`src/rtl/hex_keypad_entry.sv`:
```
// 4x4 matrix keypad scanner with sweep-based debounce.
// Each accepted key is shifted as a hex digit into a 16-bit entry register.
module hex_keypad_entry #(
  parameter int unsigned SCAN_DIV = 50000,
  parameter int unsigned DEBOUNCE = 4
) (
  input  logic        clk,
  input  logic        RST,
  output logic [3:0]  KEY_ROW,
  input  logic [3:0]  KEY_COL,
  input  logic        CLR,
  output logic [15:0] HEXS,
  output logic [2:0]  ndigits,
  output logic        key_valid,
  output logic [3:0]  key_code
);

  localparam int unsigned PW         = $clog2(SCAN_DIV);
  localparam logic [PW-1:0] PRESC_LAST = PW'(SCAN_DIV - 1);
  localparam logic [7:0]    DEB_N      = 8'(DEBOUNCE);
  localparam bit            DEB_ONE    = (DEBOUNCE == 1);

  // Sweep accumulator encoding: nothing seen, one key seen, ambiguous.
  localparam logic [1:0] HITS_NONE   = 2'd0;
  localparam logic [1:0] HITS_SINGLE = 2'd1;
  localparam logic [1:0] HITS_MULTI  = 2'd2;

  typedef enum logic [1:0] {
    IDLE = 2'd0,
    DEB  = 2'd1,
    HELD = 2'd2
  } state_t;

  state_t        state;
  logic [PW-1:0] presc;
  logic [1:0]    row;
  logic [1:0]    acc_hits;
  logic [3:0]    acc_code;
  logic [3:0]    cand;
  logic [7:0]    cnt;
  logic [7:0]    rcnt;

  logic [3:0] col_low_c;
  logic [2:0] nlow_c;
  logic [1:0] col_idx_c;
  logic [1:0] row_nxt_c;
  logic [1:0] sweep_hits_c;
  logic [3:0] sweep_code_c;
  logic       is_last_c;
  logic       sweep_done_c;
  logic       sweep_single_c;
  logic       sweep_none_c;
  logic       accept_c;

  // Classify the current row sample and merge it into the sweep result.
  always_comb begin
    col_low_c = ~KEY_COL;
    nlow_c    = 3'(col_low_c[0]) + 3'(col_low_c[1]) + 3'(col_low_c[2]) + 3'(col_low_c[3]);
    col_idx_c = 2'd0;
    if (col_low_c[0])      col_idx_c = 2'd0;
    else if (col_low_c[1]) col_idx_c = 2'd1;
    else if (col_low_c[2]) col_idx_c = 2'd2;
    else if (col_low_c[3]) col_idx_c = 2'd3;

    sweep_hits_c = acc_hits;
    sweep_code_c = acc_code;
    if (nlow_c == 3'd1 && acc_hits == HITS_NONE) begin
      sweep_hits_c = HITS_SINGLE;
      sweep_code_c = {row, col_idx_c};
    end else if (nlow_c != 3'd0) begin
      sweep_hits_c = HITS_MULTI;
    end

    row_nxt_c      = row + 2'd1;
    is_last_c      = (presc == PRESC_LAST);
    sweep_done_c   = is_last_c && (row == 2'd3);
    sweep_single_c = (sweep_hits_c == HITS_SINGLE);
    sweep_none_c   = (sweep_hits_c == HITS_NONE);

    accept_c = 1'b0;
    if (sweep_done_c && sweep_single_c) begin
      if (state == IDLE && DEB_ONE)
        accept_c = 1'b1;
      else if (state == DEB && sweep_code_c == cand && (cnt + 8'd1) == DEB_N)
        accept_c = 1'b1;
    end
  end

  // Scanner, debounce FSM and digit register.
  always_ff @(posedge clk) begin
    if (RST) begin
      state     <= IDLE;
      presc     <= '0;
      row       <= 2'd0;
      KEY_ROW   <= 4'b1110;
      acc_hits  <= HITS_NONE;
      acc_code  <= 4'd0;
      cand      <= 4'd0;
      cnt       <= 8'd0;
      rcnt      <= 8'd0;
      HEXS      <= 16'h0000;
      ndigits   <= 3'd0;
      key_valid <= 1'b0;
      key_code  <= 4'd0;
    end else begin
      key_valid <= accept_c;
      if (accept_c)
        key_code <= sweep_code_c;

      if (is_last_c) begin
        presc   <= '0;
        row     <= row_nxt_c;
        KEY_ROW <= ~(4'b0001 << row_nxt_c);
        if (row == 2'd3) begin
          acc_hits <= HITS_NONE;
          acc_code <= 4'd0;
        end else begin
          acc_hits <= sweep_hits_c;
          acc_code <= sweep_code_c;
        end
      end else begin
        presc <= presc + PW'(1);
      end

      if (sweep_done_c) begin
        case (state)
          IDLE: begin
            if (sweep_single_c) begin
              cand <= sweep_code_c;
              if (DEB_ONE) begin
                state <= HELD;
                rcnt  <= 8'd0;
              end else begin
                state <= DEB;
                cnt   <= 8'd1;
              end
            end
          end
          DEB: begin
            if (!sweep_single_c) begin
              state <= IDLE;
              cnt   <= 8'd0;
            end else if (sweep_code_c != cand) begin
              cand <= sweep_code_c;
              cnt  <= 8'd1;
            end else if (accept_c) begin
              state <= HELD;
              cnt   <= 8'd0;
              rcnt  <= 8'd0;
            end else begin
              cnt <= cnt + 8'd1;
            end
          end
          HELD: begin
            if (sweep_none_c) begin
              if ((rcnt + 8'd1) == DEB_N) begin
                state <= IDLE;
                rcnt  <= 8'd0;
              end else begin
                rcnt <= rcnt + 8'd1;
              end
            end else begin
              rcnt <= 8'd0;
            end
          end
          default: state <= IDLE;
        endcase
      end

      // Clear beats a coincident accept for the digit register only.
      if (CLR) begin
        HEXS    <= 16'h0000;
        ndigits <= 3'd0;
      end else if (accept_c) begin
        HEXS    <= {HEXS[11:0], sweep_code_c};
        ndigits <= (ndigits == 3'd4) ? 3'd4 : ndigits + 3'd1;
      end
    end
  end

endmodule

```
`config.mk`:
```
export PLATFORM = asap7
export DESIGN_NAME = hex_keypad_entry
export DESIGN_NICKNAME = d
export VERILOG_FILES = /design/src/rtl/hex_keypad_entry.sv
export SDC_FILE = /design/constraint.sdc
export NUM_CORES = 1
export LEC_CHECK = 0
export ABC_AREA = 1
export BUFFER_PORTS_ARGS = -buffer_cell BUFx2_ASAP7_75t_R
export CAP_MARGIN = 40
export CORE_ASPECT_RATIO = 1.5
export CORE_MARGIN = 1
export CORE_UTILIZATION = 33
export CORNER = BC
export CTS_CLUSTER_SIZE = 8
export DETAILED_ROUTE_END_ITERATION = 10
export PLACE_DENSITY = 0.55
export SLEW_MARGIN = 0
export SYNTH_ARGS = -nofsm -noshare
export SYNTH_HDL_FRONTEND = slang
export SYNTH_SLANG_ARGS = --single-unit
```
`constraint.sdc`:
```
# times in ps, capacitances in fF
create_clock -name clk -period 746 [get_ports clk]
set_clock_uncertainty 10 [all_clocks]
set_input_delay 37.3 -clock clk [delete_from_list [all_inputs] [get_ports clk]]
set_output_delay 37.3 -clock clk [all_outputs]
set_load 0.5 [all_outputs]
```
`asap7_excerpts/config.mk`:
```
# Some lines of asap7/config.mk
# The design's config.mk overrides what is set with ?=.
export DONT_USE_CELLS          = *x1p*_ASAP7* *xp*_ASAP7*
export DONT_USE_CELLS          += SDF* ICG*
export MIN_ROUTING_LAYER       ?= M2
export MIN_CLK_ROUTING_LAYER   ?= M4
export MAX_ROUTING_LAYER       ?= M7
```
`asap7_excerpts/tech.lef`:
```
# Some lines of asap7/lef/asap7_tech_1x_201209.lef
LAYER M2
  TYPE ROUTING ;
  DIRECTION HORIZONTAL ;
  WIDTH 0.018 ;
  PITCH 0.045 0.036 ;
END M2
LAYER M3
  TYPE ROUTING ;
  DIRECTION VERTICAL ;
  PITCH 0.036 ;
  WIDTH 0.018 ;
END M3
LAYER M4
  TYPE ROUTING ;
  DIRECTION HORIZONTAL ;
  PITCH 0.048 ;
  WIDTH 0.024 ;
END M4
LAYER M5
  TYPE ROUTING ;
  DIRECTION VERTICAL ;
  PITCH 0.048 ;
  WIDTH 0.024 ;
END M5
LAYER M6
  TYPE ROUTING ;
  DIRECTION HORIZONTAL ;
  PITCH 0.064 ;
  WIDTH 0.032 ;
END M6
LAYER M7
  TYPE ROUTING ;
  DIRECTION VERTICAL ;
  PITCH 0.064 ;
  WIDTH 0.032 ;
  TYPE ROUTING ;
  DIRECTION VERTICAL ;
END M7
# Some lines of asap7/lef/asap7sc7p5t_28_R_1x_220121a.lef
SITE asap7sc7p5t
  CLASS CORE ;
  SIZE 0.054 BY 0.270 ;
END asap7sc7p5t
```
`asap7_excerpts/setRC.tcl`:
```
# Some lines of asap7/setRC.tcl
# kohm/um and fF/um, for estimates until the routed wires are extracted.
set_layer_rc -layer M2 -resistance 4.62311E-02 -capacitance 1.84542E-01
set_layer_rc -layer M3 -resistance 3.63251E-02 -capacitance 1.53955E-01
set_layer_rc -layer M4 -resistance 2.03083E-02 -capacitance 1.89434E-01
set_layer_rc -layer M5 -resistance 1.93005E-02 -capacitance 1.71593E-01
set_layer_rc -layer M6 -resistance 1.18619E-02 -capacitance 1.76146E-01
set_layer_rc -layer M7 -resistance 1.25311E-02 -capacitance 1.47030E-01
set_wire_rc -signal -resistance 3.23151E-02 -capacitance 1.73323E-01
set_wire_rc -clock -resistance 5.13971E-02 -capacitance 1.44549E-01
```
`asap7_excerpts/cells.lib`:
```
/* Excerpt of the cell library that the flow read, with its values unchanged. It holds, for a
   selection of cell families, the type with the most total area after synthesis (run 1). It also
   covers part of the worst setup path after layout (run 1). Some of that path's arcs have their
   delay table, in full. The other tables are samples, cut to their first index points. All files
   have the units and conditions of the first. Everything else is left out. */
/* asap7/lib/NLDM/asap7sc7p5t_AO_RVT_FF_nldm_211120.lib.gz */
library (asap7sc7p5t_AO_RVT_FF_nldm_211120) {
  delay_model : table_lookup;
  capacitive_load_unit (1,ff);
  leakage_power_unit : "1pW";
  time_unit : "1ps";
  voltage_unit : "1V";
  nom_temperature : 0;
  nom_voltage : 0.77;
  operating_conditions (PVT_0P77V_0C) {
    process : 1;
    temperature : 0;
    voltage : 0.77;
  }
  power_lut_template (power_template_7x7_x1) {
    variable_1 : input_transition_time;
    variable_2 : total_output_net_capacitance;
  }
  cell (AOI21x1_ASAP7_75t_R) {
    area : 0.11664;
    leakage_power () {
      value : 80.7926;
    }
    pin (Y) {
      direction : output;
      function : "(!A1 * !B) + (!A2 * !B)";
      internal_power () {
        related_pin : "B";
        when : "(!A1 * !A2)";
        rise_power (power_template_7x7_x1) {
          index_1 ("5, 10");
          index_2 ("0.36, 0.72");
          values ( \
            "0.3248, 0.329582", \
            "0.319334, 0.321987" \
          );
        }
      }
    }
    pin (A1) {
      direction : input;
      capacitance : 1.23979;
    }
    pin (A2) {
      direction : input;
      capacitance : 1.08977;
    }
    pin (B) {
      direction : input;
      capacitance : 1.24162;
    }
  }
}
/* asap7/lib/NLDM/asap7sc7p5t_INVBUF_RVT_FF_nldm_220122.lib.gz */
library (asap7sc7p5t_INVBUF_RVT_FF_nldm_211120) {
  cell (INVx1_ASAP7_75t_R) {
    area : 0.04374;
    leakage_power () {
      value : 32.6162;
    }
    pin (Y) {
      direction : output;
      function : "!A";
    }
    pin (A) {
      direction : input;
      capacitance : 0.683716;
    }
  }
}
/* asap7/lib/NLDM/asap7sc7p5t_OA_RVT_FF_nldm_211120.lib.gz */
library (asap7sc7p5t_OA_RVT_FF_nldm_211120) {
  lu_table_template (delay_template_7x7_x1) {
    variable_1 : input_net_transition;
    variable_2 : total_output_net_capacitance;
  }
  cell (OA21x2_ASAP7_75t_R) {
    area : 0.10206;
    pin (Y) {
      direction : output;
      function : "(A1 * B) + (A2 * B)";
      timing () {
        related_pin : "A1";
        timing_sense : positive_unate;
        timing_type : combinational;
        cell_fall (delay_template_7x7_x1) {
          index_1 ("5, 10, 20, 40, 80, 160, 320");
          index_2 ("1.44, 2.88, 5.76, 11.52, 23.04, 46.08, 92.16");
          values ( \
            "16.9888, 19.4744, 23.5925, 30.8285, 44.4644, 71.2803, 124.764", \
            "18.0556, 20.5361, 24.6566, 31.9028, 45.534, 72.3642, 125.871", \
            "20.2547, 22.7275, 26.8179, 34.0033, 47.6281, 74.5127, 127.923", \
            "23.7309, 26.284, 30.5035, 37.8566, 51.5199, 78.3427, 131.831", \
            "29.0106, 31.7012, 36.047, 43.5237, 57.2979, 84.1206, 137.581", \
            "36.7434, 39.6477, 44.2654, 51.9074, 65.7758, 92.7177, 146.326", \
            "48.0763, 51.3305, 56.2412, 64.256, 78.4745, 105.434, 158.912" \
          );
        }
      }
    }
    pin (A1) {
      direction : input;
      capacitance : 0.618357;
    }
    pin (A2) {
      direction : input;
      capacitance : 0.64849;
    }
    pin (B) {
      direction : input;
      capacitance : 0.636321;
    }
  }
}
/* asap7/lib/NLDM/asap7sc7p5t_SIMPLE_RVT_FF_nldm_211120.lib.gz */
library (asap7sc7p5t_SIMPLE_RVT_FF_nldm_250407) {
  lu_table_template (delay_template_7x7) {
    variable_1 : input_net_transition;
    variable_2 : total_output_net_capacitance;
  }
  cell (NAND2x1_ASAP7_75t_R) {
    area : 0.08748;
    cell_leakage_power : 73.0228;
    leakage_power () {
      value : 73.0228;
    }
    pin (Y) {
      direction : output;
      function : "(!A) + (!B)";
    }
    pin (A) {
      direction : input;
      capacitance : 1.07898;
    }
    pin (B) {
      direction : input;
      capacitance : 1.08055;
    }
  }
  cell (NAND2x2_ASAP7_75t_R) {
    area : 0.1458;
    pin (Y) {
      direction : output;
      function : "(!A) + (!B)";
      timing () {
        related_pin : "B";
        timing_sense : negative_unate;
        timing_type : combinational;
        cell_rise (delay_template_7x7) {
          index_1 ("5, 10, 20, 40, 80, 160, 320");
          index_2 ("1.44, 2.88, 5.76, 11.52, 23.04, 46.08, 92.16");
          values ( \
            "6.34255, 8.44249, 12.4331, 20.1678, 35.4578, 65.9191, 126.773", \
            "7.92297, 10.0419, 14.0515, 21.8378, 37.182, 67.673, 128.519", \
            "10.1703, 12.9648, 17.418, 25.23, 40.6147, 71.1516, 132.055", \
            "13.4707, 17.103, 22.9483, 32.1045, 47.5638, 78.1597, 139.102", \
            "18.4065, 23.1983, 30.8732, 42.9056, 61.3501, 92.3147, 153.208", \
            "26.0384, 32.2279, 42.4121, 58.3301, 82.613, 119.963, 181.664", \
            "38.362, 46.5426, 59.8287, 80.7345, 113.105, 162.384, 237.035" \
          );
        }
      }
    }
    pin (A) {
      direction : input;
      capacitance : 2.09909;
    }
    pin (B) {
      direction : input;
      capacitance : 2.22176;
    }
  }
  cell (NOR2x2_ASAP7_75t_R) {
    area : 0.1458;
    pin (Y) {
      direction : output;
      function : "(!A * !B)";
      timing () {
        related_pin : "A";
        timing_sense : negative_unate;
        timing_type : combinational;
        cell_fall (delay_template_7x7) {
          index_1 ("5, 10, 20, 40, 80, 160, 320");
          index_2 ("1.44, 2.88, 5.76, 11.52, 23.04, 46.08, 92.16");
          values ( \
            "6.93264, 8.73211, 12.1946, 18.9811, 32.4361, 59.2911, 112.931", \
            "8.44666, 10.2645, 13.7471, 20.5541, 34.041, 60.8854, 114.546", \
            "10.7156, 13.02, 16.8879, 23.7455, 37.2477, 64.1424, 117.774", \
            "13.7775, 16.8085, 21.8272, 29.9906, 43.7167, 70.5953, 124.258", \
            "17.9366, 21.8517, 28.4557, 39.1611, 55.9979, 83.5882, 137.283", \
            "23.6692, 28.6913, 37.2894, 51.4539, 73.5418, 107.884, 163.325", \
            "31.7071, 38.2692, 49.5177, 67.7089, 96.9505, 142.348, 211.687" \
          );
        }
      }
    }
    pin (A) {
      direction : input;
      capacitance : 2.10831;
    }
    pin (B) {
      direction : input;
      capacitance : 2.22658;
    }
  }
}
/* asap7/lib/NLDM/asap7sc7p5t_SEQ_RVT_FF_nldm_220123.lib */
library (asap7sc7p5t_SEQ_RVT_FF_nldm_220123) {
  power_lut_template (passive_power_template_7x1) {
    variable_1 : input_transition_time;
  }
  cell (DFFHQNx1_ASAP7_75t_R) {
    area : 0.2916;
    leakage_power () {
      value : 150.698;
    }
    pin (QN) {
      direction : output;
      function : "IQN";
    }
    pin (CLK) {
      direction : input;
      capacitance : 0.52201;
      internal_power () {
        when : "(!D * !QN)";
        fall_power (passive_power_template_7x1) {
          index_1 ("5, 10");
          values ( \
            "0.729938, 0.724046" \
          );
        }
      }
    }
    pin (D) {
      direction : input;
      capacitance : 0.62135;
    }
    ff (IQN,IQNN) {
      clocked_on : "CLK";
      next_state : "!D";
    }
  }
}
```
# The excerpt's cells in the synthesized netlist (run 1)
# lib_cell n area_um2
set synth_cells_by_type {}
lappend synth_cells_by_type {DFFHQNx1 74 21.578}
lappend synth_cells_by_type {AOI21x1 56 6.532}
lappend synth_cells_by_type {NAND2x1 56 4.899}
lappend synth_cells_by_type {INVx1 104 4.549}
lappend synth_cells_by_type {NAND2x2 6 0.875}
lappend synth_cells_by_type {NOR2x2 6 0.875}
lappend synth_cells_by_type {OA21x2 5 0.510}
lappend synth_cells_by_type {{other types (25)} 237 25.442}
lappend synth_cells_by_type {{all cells} 544 65.260}

# Cell delays on the worst setup path of the routed design (run 1)
# Extracted parasitics: loads include the wires, and delays are computed at the effective capacitance, not at the whole load.
dict set report layout_path_start {
  kind {register to register}
  launch_clock_arrival_ps 48.0
}
# lib_cell pins edges wire_delay_in_ps input_slew_ps fanout load_fF cell_delay_ps
set layout_arcs {}
lappend layout_arcs {DFFHQNx1 {CLK to QN} {rise to fall} 0.0 19.3 3 2.58 44.3}
lappend layout_arcs {NAND2x1 {B to Y} {fall to rise} 0.2 23.6 1 2.81 17.8}
lappend layout_arcs {NOR2x2 {A to Y} {rise to fall} 0.5 23.8 3 4.36 15.8}
lappend layout_arcs {NAND2x2 {B to Y} {fall to rise} 0.1 18.6 9 13.24 26.4}
lappend layout_arcs {NOR2x2 {B to Y} {rise to fall} 1.6 47.1 6 8.41 24.8}
lappend layout_arcs {INVx3 {A to Y} {fall to rise} 1.4 34.8 1 2.29 10.6}
lappend layout_arcs {NAND2x2 {B to Y} {rise to fall} 0.2 12.8 3 3.19 9.0}
lappend layout_arcs {OAI21x1 {B to Y} {fall to rise} 0.2 11.8 7 8.32 16.7}
lappend layout_arcs {AOI211x1 {A1 to Y} {rise to fall} 1.4 57.7 15 16.94 85.7}
lappend layout_arcs {INVx1 {A to Y} {fall to rise} 3.0 168.4 3 3.56 43.7}
lappend layout_arcs {NOR2x1 {B to Y} {rise to fall} 0.2 56.3 1 0.70 12.2}
lappend layout_arcs {OA21x2 {A1 to Y} {fall to fall} 0.1 14.3 1 0.72 17.8}
lappend layout_arcs {AND2x2 {B to Y} {fall to fall} 0.1 9.0 1 1.04 14.6}
dict set report layout_capture {
  t_arrival_ps 396.3
  required_ps 784.1
  path_slack_ps 387.9
}

==> results.md, run 1 <==
• completed — run status
• 0 — Overflow after GRT
• 41.8% — share of power burned in the clock network
• 104 x INVx1_ASAP7_75t_R, 74 x DFFHQNx1_ASAP7_75t_R, 56 x NAND2x1_ASAP7_75t_R, 56 x AOI21x1_ASAP7_75t_R, 39 x NOR2x1_ASAP7_75t_R — most frequent cells in the layout
• 195 sq um — placeable core area
• 13.3 ps — final hold slack
• no — setup repair after global routing missed its margin
• 0 — remaining routing DRC violations
• 0.216 mW — internal power consumption
• 68 — DRC violation total after the first TritonRoute iteration
• 5.63% — total global-route track usage
• 35 — I/O pin count
• 2 — number of buffer and inverter stages on the critical path
• 4251 — via count of the first global-routing pass
• 544 — post-synthesis instance total
• 551 — Synthesized Nets
• 49 ps — source-to-sink clock delay at the later pin of the worst-skew pair
• 33.5% — initial core utilization
• 43.6 nW — standby leakage power
• done — TritonCTS clock tree
• 784 ps — required time of the critical path
• 26.7% — share of total power consumed by net switching
• 396 ps — critical path arrival
• BUFx4_ASAP7_75t_R — root cell of the clock tree
• 20 ps — CTS clk-pin slew, worst paths
• 4208 — total via count in the routed design
• 50.6% — portion of total power attributed to sequential cells
• DFFHQNx1_ASAP7_75t_R — most common flop cell mapped by yosys
• 63 — number of placement rows
• 5.96 — Via density
• 0 — final hold violations
• 378 ps — pre-CTS setup slack
• 17.9% — share of post-route cells with drive strength above 1
• 0 — number of nets with antenna violations after detailed routing
• reg2reg — type of the setup path with the least slack
• 0 — max-cap violations
• 0 — quantity of hold-fixing buffers added after cts
• 2 — number of buffers on the longest clock path
• 65.3 sq um — Synth Cell Area
• INVx1_ASAP7_75t_R — most frequent standard cell in the layout excluding fill and tap cells
• 4090 mW/mm^2 — pwr dens
• 10.7% — synthesis-to-layout area growth
• 1 — number of warning messages in the yosys log
• 2.79 GHz — maximum clock rate
• 19.2 um — die outline height
• flip-flop — startpoint type of the worst setup path
• 32 — Synth cell types
• 388 ps — internal reg-to-reg setup slack
• 0.523 — GP Congestion
• 3 — number of H-tree levels
• 24 — pin count of the biggest net entering global routing
• 582 — total number of nets in the final design
• rcnt[5]$_SDFFE_PP0P_ — hold worst-path end
• 86 ps — delay of the slowest cell on the worst path
• 1.20 mV — worst-case vdd ir drop
• 0 — # diodes
• 9 — clock buffer count from CTS
• 1900 um — wire length of the first global-routing pass
• 388 ps — fin worst setup slack
• NAND2x1 > NOR2x2 > NAND2x2 > NOR2x2 > INVx3 > NAND2x2 > OAI21x1 > AOI211x1 > INVx1 > NOR2x1 > OA21x2 > AND2x2 — chain of cells forming the critical path
• 259 sq um — die outline area
• 1110 um — WL final
• RST — launch instance of the worst min-delay path
• 0 — Setup-failing EPs final
• 34 — quantity of I/O buffers inserted on ports
• flip-flop — sort of element at the end of the critical path
• 168 ps — Worst Tran Pin Value
• 0.0788 mW — Switch Pwr
• 47.4% — Max-slew headroom
• 74 — Yosys reg bits
• 0% — asr flop ratio synth
• 0 ps — post-route setup TNS
• 0 — post-cts sizing count
• 13.5 um — chip width
• 48.0% — period utilization
• 7.6% — share of total power in combinational logic
• 0 — final number of max-transition violations
• acc_hits[1]$_SDFFE_PP0P_ — Critical R2R Launch
• 15 — Worst Path Max Fanout
• 1.57 um — Routed wire per std cell
• 12 — depth of the worst register-to-register path
• 0 — number of setup buffers added after CTS
• 859 um — HPWL after DPL
• 33.1% — Seq/Total Area, Yosys
• 0.120 sq um — syn avg cell area
• AOI211x1_ASAP7_75t_R — Worst path slowest cell
• 2 — hold-critical path depth
• 3 — number of search-and-repair iterations in the first detailed-routing pass
• simple AND/OR/NAND/NOR gates — cell family with the largest share of critical-path delay
• 358 ps — final worst path period need
• in2reg — class of the tightest hold or removal check
• 74 — clk sinks
• cnt[7]$_SDFFE_PP0P_ — endpoint of the worst-slack reg-to-reg timing path
worst register-to-register path: stages, from the launching register on:
cell and delay (ps):
DFFHQNx1_ASAP7_75t_R 44, NAND2x1_ASAP7_75t_R 18, NOR2x2_ASAP7_75t_R 16, NAND2x2_ASAP7_75t_R 26
NOR2x2_ASAP7_75t_R 26, INVx3_ASAP7_75t_R 12, NAND2x2_ASAP7_75t_R 9, OAI21x1_ASAP7_75t_R 17
AOI211x1_ASAP7_75t_R 87, INVx1_ASAP7_75t_R 47, NOR2x1_ASAP7_75t_R 12, OA21x2_ASAP7_75t_R 18
AND2x2_ASAP7_75t_R 15
flip-flops by register name (all words and copies together) (netlist names):
signal / cells
HEXS: 16
KEY_ROW: 4
acc_code: 4
acc_hits: 2
cand: 4
cnt: 8
key_code: 4
key_valid: 1
ndigits: 3
presc: 16
rcnt: 8
row: 2
state: 2
through the flow:
stage          power (mW)  std cells  util (%)  instance area (sq um)
3_3_place_gp        0.178        690      36.0                   70.2
4_1_cts             0.298        706      37.1                   72.3
5_1_grt             0.304        706      37.1                   72.3
6_report            0.295        706      37.1                   72.3
2_1_floorplan       0.175        544         -                   65.3
3_5_place_dp        0.178        690      36.0                   70.2
cells by family (layout without fill, tap and decap cells):
family / Yosys count / count (layout) / synth area share (%)
compound gates: 138 / 138 / 23.4
xor+xnor: 10 / 10 / 2.46
buf+inv: 122 / 158 / 9.34
flops: 74 / 74 / 33.1
simple gates: 200 / 200 / 31.7
cell type report:
cell class                      count  area, sq um
Fill cell                         929          122
Multi-Input combinational cell    348         37.6
Sequential cell                    74         21.6
Inverter                          108         4.84
Tap cell                          126         3.67
Timing Repair Buffer               34         2.48
Clock buffer                       11         1.59
Clock inverter                      5        0.510
power groups by stage:
stage               sequential [mW]  combinational, mW  clock (mW)
floorplan                     0.155             0.0199           0
global placement              0.155             0.0224           0
detailed placement            0.155             0.0227           0
CTS                           0.149             0.0227       0.126
global route                  0.149             0.0237       0.131
finish                        0.149             0.0225       0.123
per-layer routing:
layer / track usage [%] / vias to the layer above / routed length, um
M4: 1.77 / 30 / 56
M7: 0 / - / 0
M6: 0 / 0 / 0
M1: - / 1814 / -
M5: 1.59 / 0 / 22
M2: 11.3 / 2250 / 422
M3: 12.5 / 114 / 608
how the worst max path moves through the flow:
stage                                   from                    end  slack (ps)  cells past startpoint
floorplan           acc_hits[1]$_SDFFE_PP0P_  HEXS[15]$_SDFFE_PP0P_         460                     15
global placement                  KEY_COL[0]    cnt[7]$_SDFFE_PP0P_         386                     13
detailed placement                KEY_COL[1]    cnt[7]$_SDFFE_PP0P_         378                     13
CTS                 acc_hits[1]$_SDFFE_PP0P_    cnt[7]$_SDFFE_PP0P_         389                     12
global route        acc_hits[1]$_SDFFE_PP0P_    cnt[7]$_SDFFE_PP0P_         373                     12
finish              acc_hits[1]$_SDFFE_PP0P_    cnt[7]$_SDFFE_PP0P_         388                     12
synth_stat cells (all sizes together) (2+ instances only):
library cell	number	share of area (%)
INV	108	7.4
XOR2	9	2.2
OR2	2	0.27
NAND2	62	8.8
AND2	18	2.4
AO32	6	1.1
NAND3	23	5.9
OR4	2	0.31
AOI21	56	10
NOR2	45	6.6
BUF	14	1.9
AO21	31	4.2
NOR3	7	1.7
DFFHQN	74	33
OA21	5	0.78
AND3	32	4.3
OA211	2	0.36
AOI211	3	0.80
OAI21	35	6.3
AND4	6	0.94
No activity file was read; power rests on OpenSTA's default activity.
==> run 2: changes to the inputs <==
==> constraint.sdc (replaced) <==
# times in ps, capacitances in fF
create_clock -name clk -period 350 [get_ports clk]
set_clock_uncertainty 10 [all_clocks]
set_input_delay 17.5 -clock clk [delete_from_list [all_inputs] [get_ports clk]]
set_output_delay 17.5 -clock clk [all_outputs]
set_load 0.5 [all_outputs]
==> run 2 against run 1 <==
Net effect:
- routed wire length is the same
- non-clock buffer count grew 6
- setup slack got worse by 340 ps
- die area did not move
- clock power is 98% higher
- via count grew 1.0%
- total power increased by 110%
- final cell count is 0.85% higher
- core utilization is 0.16 points higher
- sequential share of layout area is 0.13 points lower
- design area up 0.42%
==> results.md, run 2 (synthesis results as in run 1) <==
• completed — run status, unchanged
• 87.1% — period utilization, was 48.0%
• 0 — post-cts sizing count, unchanged
• 305 ps — final worst path period need, was 358 ps
• 1.56 um — Routed wire per std cell, was 1.57 um
• 34 — quantity of I/O buffers inserted on ports, unchanged
• flip-flop — startpoint type of the worst setup path, unchanged
• 2.82 mV — worst-case vdd ir drop, was 1.20 mV
• 694 — number of cells after detailed placement, was 690
• HEXS[5]$_SDFFE_PP0P_ — endpoint of the worst-slack reg-to-reg timing path, was cnt[7]$_SDFFE_PP0P_
• 70.5 sq um — placed cell area, was 70.2 sq um
• 73 — DRC violation total after the first TritonRoute iteration, was 68
• 14 — depth of the worst register-to-register path, was 12
• 33.5% — initial core utilization, unchanged
• acc_hits[1]$_SDFFE_PP0P_ — Critical R2R Launch, unchanged
• 0 — Overflow after GRT, unchanged
• 1880 um — wire length of the first global-routing pass, was 1900 um
• DFFHQNx1_ASAP7_75t_R — Worst path slowest cell, was AOI211x1_ASAP7_75t_R
• 67.8% — Max-slew headroom, was 47.4%
• 13.5 um — chip width, unchanged
• 3 — number of H-tree levels, unchanged
• NAND2x1 > NOR2x2 > NAND2x2 > NOR2x2 > INVx3 > NAND2x2 > OAI21x1 > INVx3 > NAND2x2 > NOR2x2 > INVx4 > NOR2x2 > AO21x1 > AOI21x1 — chain of cells forming the critical path, was NAND2x1 > NOR2x2 > NAND2x2 > NOR2x2 > INVx3 > NAND2x2 > OAI21x1 > AOI211x1 > INVx1 > NOR2x1 > OA21x2 > AND2x2
• 259 sq um — die outline area, unchanged
• 863 um — HPWL after DPL, was 859 um
• 9 — clock buffer count from CTS, unchanged
• 23 — pin count of the biggest net entering global routing, was 24
• 0 — final hold violations, unchanged
• 48 ps — source-to-sink clock delay at the later pin of the worst-skew pair, was 49 ps
• 1110 um — WL final, unchanged
• 18.8% — share of post-route cells with drive strength above 1, was 17.9%
• 45 ps — internal reg-to-reg setup slack, was 388 ps
• HEXS[5]$_SDFFE_PP0P_ — CP Capture Point, was cnt[7]$_SDFFE_PP0P_
• 0 — # diodes, unchanged
• 44 ps — delay of the slowest cell on the worst path, was 86 ps
• 21.6 sq um — FF/Latch Area, unchanged
• acc_hits[1]$_SDFFE_PP0P_ — worst setup path startpoint, unchanged
• 8410 mW/mm^2 — pwr dens, was 4090 mW/mm^2
• 0.610 mW — overall power consumption, was 0.295 mW
• 0 ps — post-route setup TNS, unchanged
• NOR2x2_ASAP7_75t_R — critical path's most frequent cell
• 0.528 — GP Congestion, was 0.523
• no — setup repair after global routing missed its margin, unchanged
• 43.9 nW — standby leakage power, was 43.6 nW
• HEXS (16), presc (16) — registers with the highest flip-flop counts, unchanged
• 0 — number of setup buffers added after CTS, unchanged
• 0 — number of nets with antenna violations after detailed routing, unchanged
• 5.97 — Via density, was 5.96
• 195 sq um — placeable core area, unchanged
• 3.28 GHz — maximum clock rate, was 2.79 GHz
• 588 — total number of nets in the final design, was 582
• INVx1_ASAP7_75t_R — most frequent standard cell in the layout excluding fill and tap cells, unchanged
• 104 x INVx1_ASAP7_75t_R, 74 x DFFHQNx1_ASAP7_75t_R, 56 x NAND2x1_ASAP7_75t_R, 56 x AOI21x1_ASAP7_75t_R, 39 x NOR2x1_ASAP7_75t_R — most frequent cells in the layout, unchanged
• 5.55% — total global-route track usage, was 5.63%
• reg2reg — type of the setup path with the least slack, unchanged
• 37.3% — core utilization of the finished layout, was 37.1%
• 74 — clk sinks, unchanged
• 11.2% — synthesis-to-layout area growth, was 10.7%
• flip-flop — sort of element at the end of the critical path, unchanged
• 19.2 um — die outline height, unchanged
• 0 — max-cap violations, unchanged
• 377 ps — required time of the critical path, was 784 ps
• 0 — final number of max-transition violations, unchanged
• 37.6 sq um — multi-input logic area, unchanged
• 941 — filler cell count in the final layout, was 929
• 72.6 sq um — cell area after layout, was 72.3 sq um
• 18 ps — CTS clk-pin slew, worst paths, was 20 ps
• 2 — quantity of hold-fixing buffers added after cts, was 0
• 712 — final std cells w/o fill, was 706
• 0 — remaining routing DRC violations, unchanged
• 63 — number of placement rows, unchanged
• 2 — number of search-and-repair iterations in the first detailed-routing pass, was 3
• 4252 — total via count in the routed design, was 4208
• BUFx4_ASAP7_75t_R — root cell of the clock tree, unchanged
• done — TritonCTS clock tree, unchanged
• in2reg — class of the tightest hold or removal check, unchanged
• 2 — number of buffers on the longest clock path, unchanged
• 35 — I/O pin count, unchanged
• 4216 — via count of the first global-routing pass, was 4251
• 103 ps — Worst Tran Pin Value, was 168 ps
• 17 — Worst Path Max Fanout, was 15
• 0 — Setup-failing EPs final, unchanged
• 331 ps — critical path arrival, was 396 ps
[run 2: cell count changes in the layout (fill, tap and decap cells not counted)]
cell                change
INVx3_ASAP7_75t_R       +2
BUFx12_ASAP7_75t_R      +2
BUFx2_ASAP7_75t_R       +3
BUFx24_ASAP7_75t_R      -1
BUFx3_ASAP7_75t_R       +4
INVx6_ASAP7_75t_R       -2
INVx5_ASAP7_75t_R       -2
[run 2: worst min path at each step]
stage	slack [ps]	cells past startpoint	start	endpoint
final	6	3	RST	rcnt[6]$_SDFFE_PP0P_
after global routing	7	3	RST	key_code[3]$_SDFFE_PP0P_
after CTS	7	3	RST	key_code[2]$_SDFFE_PP0P_
after detailed placement	26	1	HEXS[3]$_SDFFE_PP0P_	HEXS[7]$_SDFFE_PP0P_
after global placement	26	1	HEXS[3]$_SDFFE_PP0P_	HEXS[7]$_SDFFE_PP0P_
after floorplan	25	1	HEXS[3]$_SDFFE_PP0P_	HEXS[7]$_SDFFE_PP0P_
[run 2: critical path, delay by kind of cell (launching register included)]
kind                   cells  cell delay [ps]
DFF                        1               44
and+or+nand+nor            8              145
buffers and inverters      3               31
AOI/OAI and AO/OA          3               53
[run 2: power breakdown]
part	switching, mW	total, mW	internal [mW]
Combinational	0.0342	0.0483	0.0140
Clock	0.116	0.243	0.127
Sequential	0.000845	0.319	0.318
Total	0.151	0.610	0.459
[run 2: routing by layer]
layer,GRT usage [%],up-vias,share of wire [%],wire (um)
M3,12.1,122,54,598
M6,0,0,0,0
M1,-,1826,-,-
M5,1.99,0,2.9,32
M7,0,-,0,0
M4,1.47,31,5.0,55
M2,11.3,2273,38,424
[run 2: metrics by stage]
stage / hold slack, ps / worst slack (ps)
finish: 6.42 / 45.3
global route: 7.22 / 32.4
CTS: 6.64 / 47.2
detailed placement: 25.9 / 49.2
global placement: 25.6 / 53.7
floorplan: 25.1 / 64.4
[run 2: layout make-up]
type,instances,area share [%]
clock buffer,13,2.33
clock inverter,3,0.301
inverter,108,6.67
multi-input combinational,348,51.8
sequential,74,29.7
tap,126,5.06
timing repair buffer,40,4.10
==> run 3: changes to the inputs <==
--- a/config.mk
+++ b/config.mk
@@ -5,7 +5,6 @@
 export SDC_FILE = /design/constraint.sdc
 export NUM_CORES = 1
 export LEC_CHECK = 0
-export ABC_AREA = 1
 export BUFFER_PORTS_ARGS = -buffer_cell BUFx2_ASAP7_75t_R
 export CAP_MARGIN = 40
 export CORE_ASPECT_RATIO = 1.5
==> run 3 against run 2 <==
Net effect:
- global-route usage up 0.29 points
- total power rose by 6.1%
- worst hold slack lost 3.1 ps
- design area down 12%
==> results.md, run 3 <==
• 38.6% — Seq/Total Area, Yosys, was 33.1%
• DFFHQNx1_ASAP7_75t_R — most frequent standard cell in the layout excluding fill and tap cells, was INVx1_ASAP7_75t_R
• 381 ps — required time of the critical path, was 377 ps
• 3.40 mV — worst-case vdd ir drop, was 2.82 mV
• 21 ps — CTS clk-pin slew, worst paths, was 18 ps
• 80.3 ps — Worst Tran Pin Value, was 103 ps
• in2reg — class of the tightest hold or removal check, unchanged
• 3 — number of H-tree levels, unchanged
• 1 — number of buffer and inverter stages on the critical path, was 3
• 586 — number of cells after detailed placement, was 694
• 0.126 sq um — syn avg cell area, was 0.120 sq um
• DFFHQNx1_ASAP7_75t_R — most common cell in the netlist, was INVx1_ASAP7_75t_R
• 32 — Synth cell types, unchanged
• 74.9% — Max-slew headroom, was 67.8%
• 35 — I/O pin count, unchanged
• 58 — number of placement rows, was 63
• 14.7% — synthesis-to-layout area growth, was 11.2%
• 3.31 ps — final hold slack, was 6.42 ps
• presc[1]$_SDFF_PP0_ — Critical R2R Launch, was acc_hits[1]$_SDFFE_PP0P_
• 4 — hold-critical path depth, was 3
• HEXS (16), presc (16) — registers with the highest flip-flop counts, unchanged
• 40.3 nW — standby leakage power, was 43.9 nW
• done — TritonCTS clock tree, unchanged
• 0 — Overflow after GRT, unchanged
• 9 — number of logic stages on the critical path including buffering, was 14
• OR4x2 > OR4x1 > OR5x1 > OR3x1 > OR4x1 > OR5x1 > BUFx6f > NAND2x1 > OA211x2 — chain of cells forming the critical path, was NAND2x1 > NOR2x2 > NAND2x2 > NOR2x2 > INVx3 > NAND2x2 > OAI21x1 > INVx3 > NAND2x2 > NOR2x2 > INVx4 > NOR2x2 > AO21x1 > AOI21x1
• 74 — clk sinks, unchanged
• RST — launch instance of the worst min-delay path, unchanged
• 74 x DFFHQNx1_ASAP7_75t_R, 62 x INVx1_ASAP7_75t_R, 42 x NAND2x1_ASAP7_75t_R, 37 x AND3x1_ASAP7_75t_R, 37 x BUFx2_ASAP7_75t_R — most frequent cells in the layout, was 104 x INVx1_ASAP7_75t_R, 74 x DFFHQNx1_ASAP7_75t_R, 56 x NAND2x1_ASAP7_75t_R, 56 x AOI21x1_ASAP7_75t_R, 39 x NOR2x1_ASAP7_75t_R
• 0 — final hold violations, unchanged
• 9 — depth of the worst register-to-register path, was 14
• key_code[0]$_SDFFE_PP0P_ — hold worst-path end, was rcnt[6]$_SDFFE_PP0P_
• 226 sq um — die outline area, was 259 sq um
• 321 ps — final worst path period need, was 305 ps
• 17.9 um — die outline height, was 19.2 um
• 0 — remaining routing DRC violations, unchanged
• completed — run status, unchanged
• 44.7% — share of power burned in the clock network, was 39.8%
• DFFHQNx1_ASAP7_75t_R — most common flop cell mapped by yosys, unchanged
• 29.0% — share of post-route cells with drive strength above 1, was 18.8%
• 48 ps — delay of the slowest cell on the worst path, was 44 ps
• 91.6% — period utilization, was 87.1%
• 3863 — total via count in the routed design, was 4252
• 29 ps — internal reg-to-reg setup slack, was 45 ps
• 4 — number of search-and-repair iterations in the first detailed-routing pass, was 2
• 352 ps — critical path arrival, was 331 ps
• DFFHQNx1_ASAP7_75t_R 39%, NAND2x1_ASAP7_75t_R 6.6%, AND3x1_ASAP7_75t_R 5.8% — cell types occupying the most area after synthesis, was DFFHQNx1_ASAP7_75t_R 33%, AOI21x1_ASAP7_75t_R 10%, NAND2x1_ASAP7_75t_R 7.5%
• 49 ps — source-to-sink clock delay at the later pin of the worst-skew pair, was 48 ps
• 74 — Yosys reg bits, unchanged
• DFFHQNx1_ASAP7_75t_R — Worst path slowest cell, unchanged
• 9 — clock buffer count from CTS, unchanged
• flip-flop — startpoint type of the worst setup path, unchanged
• 33.7% — initial core utilization, was 33.5%
• 55.9 sq um — Synth Cell Area, was 65.3 sq um
• 0 — final number of max-transition violations, unchanged
• 34 — Worst Path Max Fanout, was 17
• 102 — DRC violation total after the first TritonRoute iteration, was 73
• 1.72 um — Routed wire per std cell, was 1.56 um
• 3.12 GHz — maximum clock rate, was 3.28 GHz
• flip-flop — sort of element at the end of the critical path, unchanged
• 74 x DFFHQNx1_ASAP7_75t_R, 62 x INVx1_ASAP7_75t_R, 42 x NAND2x1_ASAP7_75t_R — commonest cells in the netlist, was 104 x INVx1_ASAP7_75t_R, 74 x DFFHQNx1_ASAP7_75t_R, 56 x AOI21x1_ASAP7_75t_R, 56 x NAND2x1_ASAP7_75t_R, 39 x NOR2x1_ASAP7_75t_R
• presc[1]$_SDFF_PP0_ — worst setup path startpoint, was acc_hits[1]$_SDFFE_PP0P_
• 445 — post-synthesis instance total, was 544
• 49.4% — portion of total power attributed to sequential cells, was 52.3%
• 1750 um — wire length of the first global-routing pass, was 1880 um
• DFFHQNx1_ASAP7_75t_R — cell type contributing the most total cell area after synthesis, unchanged
• 0 — max-cap violations, unchanged
• reg2reg — type of the setup path with the least slack, unchanged
• 1040 um — WL final, was 1110 um
• 6.39 — Via density, was 5.97
• 790 um — HPWL after DPL, was 863 um
• 491 — total number of nets in the final design, was 588
• 0.162 mW — Switch Pwr, was 0.151 mW
• 0.485 mW — internal power consumption, was 0.459 mW
• 605 — final std cells w/o fill, was 712
• 0 — # diodes, unchanged
• 0% — asr flop ratio synth, unchanged
• 35 — pin count of the biggest net entering global routing, was 23
• 0 — number of setup buffers added after CTS, unchanged
• HEXS[4]$_SDFFE_PP0P_ — endpoint of the worst-slack reg-to-reg timing path, was HEXS[5]$_SDFFE_PP0P_
• 38.6% — fraction of post-synthesis cell area in the top cell type by area, was 33.1%
• 5.8% — share of total power in combinational logic, was 7.9%
• 34 — quantity of I/O buffers inserted on ports, unchanged
• no — setup repair after global routing missed its margin, unchanged
• 1 — number of warning messages in the yosys log, unchanged
• simple AND/OR/NAND/NOR gates — cell family with the largest share of critical-path delay, unchanged
• 38.7% — core utilization of the finished layout, was 37.3%
• 25.1% — share of total power consumed by net switching, was 24.7%
• 452 — Synthesized Nets, was 551
• 0 — Setup-failing EPs final, unchanged
• 10100 mW/mm^2 — pwr dens, was 8410 mW/mm^2
• 0 ps — post-route setup TNS, unchanged
• 3822 — via count of the first global-routing pass, was 4216
• 2 — number of buffers on the longest clock path, unchanged
• 166 sq um — placeable core area, was 195 sq um
• 12.6 um — chip width, was 13.5 um
• 0.538 — GP Congestion, was 0.528
• 0 — number of nets with antenna violations after detailed routing, unchanged
• BUFx4_ASAP7_75t_R — root cell of the clock tree, unchanged
• 5.84% — total global-route track usage, was 5.55%
-- run 3: changes by cell type after synthesis, moves of 9 or more --
cell and delta:
INVx1_ASAP7_75t_R -42, XNOR2x2_ASAP7_75t_R +9, NAND2x1_ASAP7_75t_R -14, AO21x1_ASAP7_75t_R -10, OR3x1_ASAP7_75t_R +15, NOR2x1_ASAP7_75t_R -21
AOI21x1_ASAP7_75t_R -49, NAND3x1_ASAP7_75t_R -22, OAI21x1_ASAP7_75t_R -21, OA211x2_ASAP7_75t_R +16, AND4x1_ASAP7_75t_R +11, OR2x2_ASAP7_75t_R +11
-- run 3: how the worst max path moves through the flow --
| stage | end |
|---|---|
| detailed placement | ndigits[2]$_SDFFE_PP0P_ |
| floorplan | rcnt[0]$_SDFFE_PP0P_ |
| finish | HEXS[4]$_SDFFE_PP0P_ |
| global route | HEXS[6]$_SDFFE_PP0P_ |
| global placement | ndigits[2]$_SDFFE_PP0P_ |
| CTS | ndigits[2]$_SDFFE_PP0P_ |
-- run 3: power groups by stage --
stage | sequential, mW | combinational, mW | clock (mW)
after floorplan | 0.333 | 0.0317 | 0
after global placement | 0.333 | 0.0370 | 0
after detailed placement | 0.333 | 0.0371 | 0
after CTS | 0.320 | 0.0379 | 0.292
after global routing | 0.320 | 0.0394 | 0.303
final | 0.320 | 0.0378 | 0.289
-- run 3: through the flow --
stage	setup WS (ps)	area (sq um)	total power [mW]
final	29.5	64.1	0.647
after global routing	21.0	64.1	0.662
after CTS	33.1	64.1	0.650
after detailed placement	29.1	60.9	0.370
after global placement	30.7	60.9	0.370
after floorplan	15.9	55.9	0.365
-- run 3: cell type report --
type | instances | area (sq um)
clock inverter | 5 | 1.17
inverter | 62 | 2.71
timing repair buffer | 48 | 3.72
tap | 116 | 3.38
clock buffer | 11 | 1.79
fill | 826 | 102
sequential | 74 | 21.6
multi-input combinational | 289 | 29.8
-- run 3: worst reg2reg max path, delay by kind of cell (launching register included) --
| family | cells | stage delay, ps |
|---|---|---|
| simple gates | 7 | 211 |
| buf+inv | 1 | 24 |
| compound gates | 1 | 20 |
| flops | 1 | 48 |
-- run 3: cell families after synthesis --
kind of cell              count (synthesis)  synth area share [%]
buffers and inverters                    82                  8.11
DFF                                      74                  38.6
and+or+nand+nor                         185                  30.4
xor gates and xnor gates                 15                  4.30
AOI/OAI and AO/OA                        89                  18.6
-- run 3: layer usage --
metal	global-route usage, %	share of wire (%)	wire length [um]
M2	11.5	37	386
M3	13.3	56	586
M4	1.61	4.1	43
M5	1.66	2.3	24
M6	0	0	0
M7	0	0	0
-- run 3: timing repair --
| item | CTS | global route |
|---|---|---|
| hold buffers | 3 | 0 |
| endpoints found under the hold margin | 15 | 0 |
| gates resized for setup | 0 | 0 |
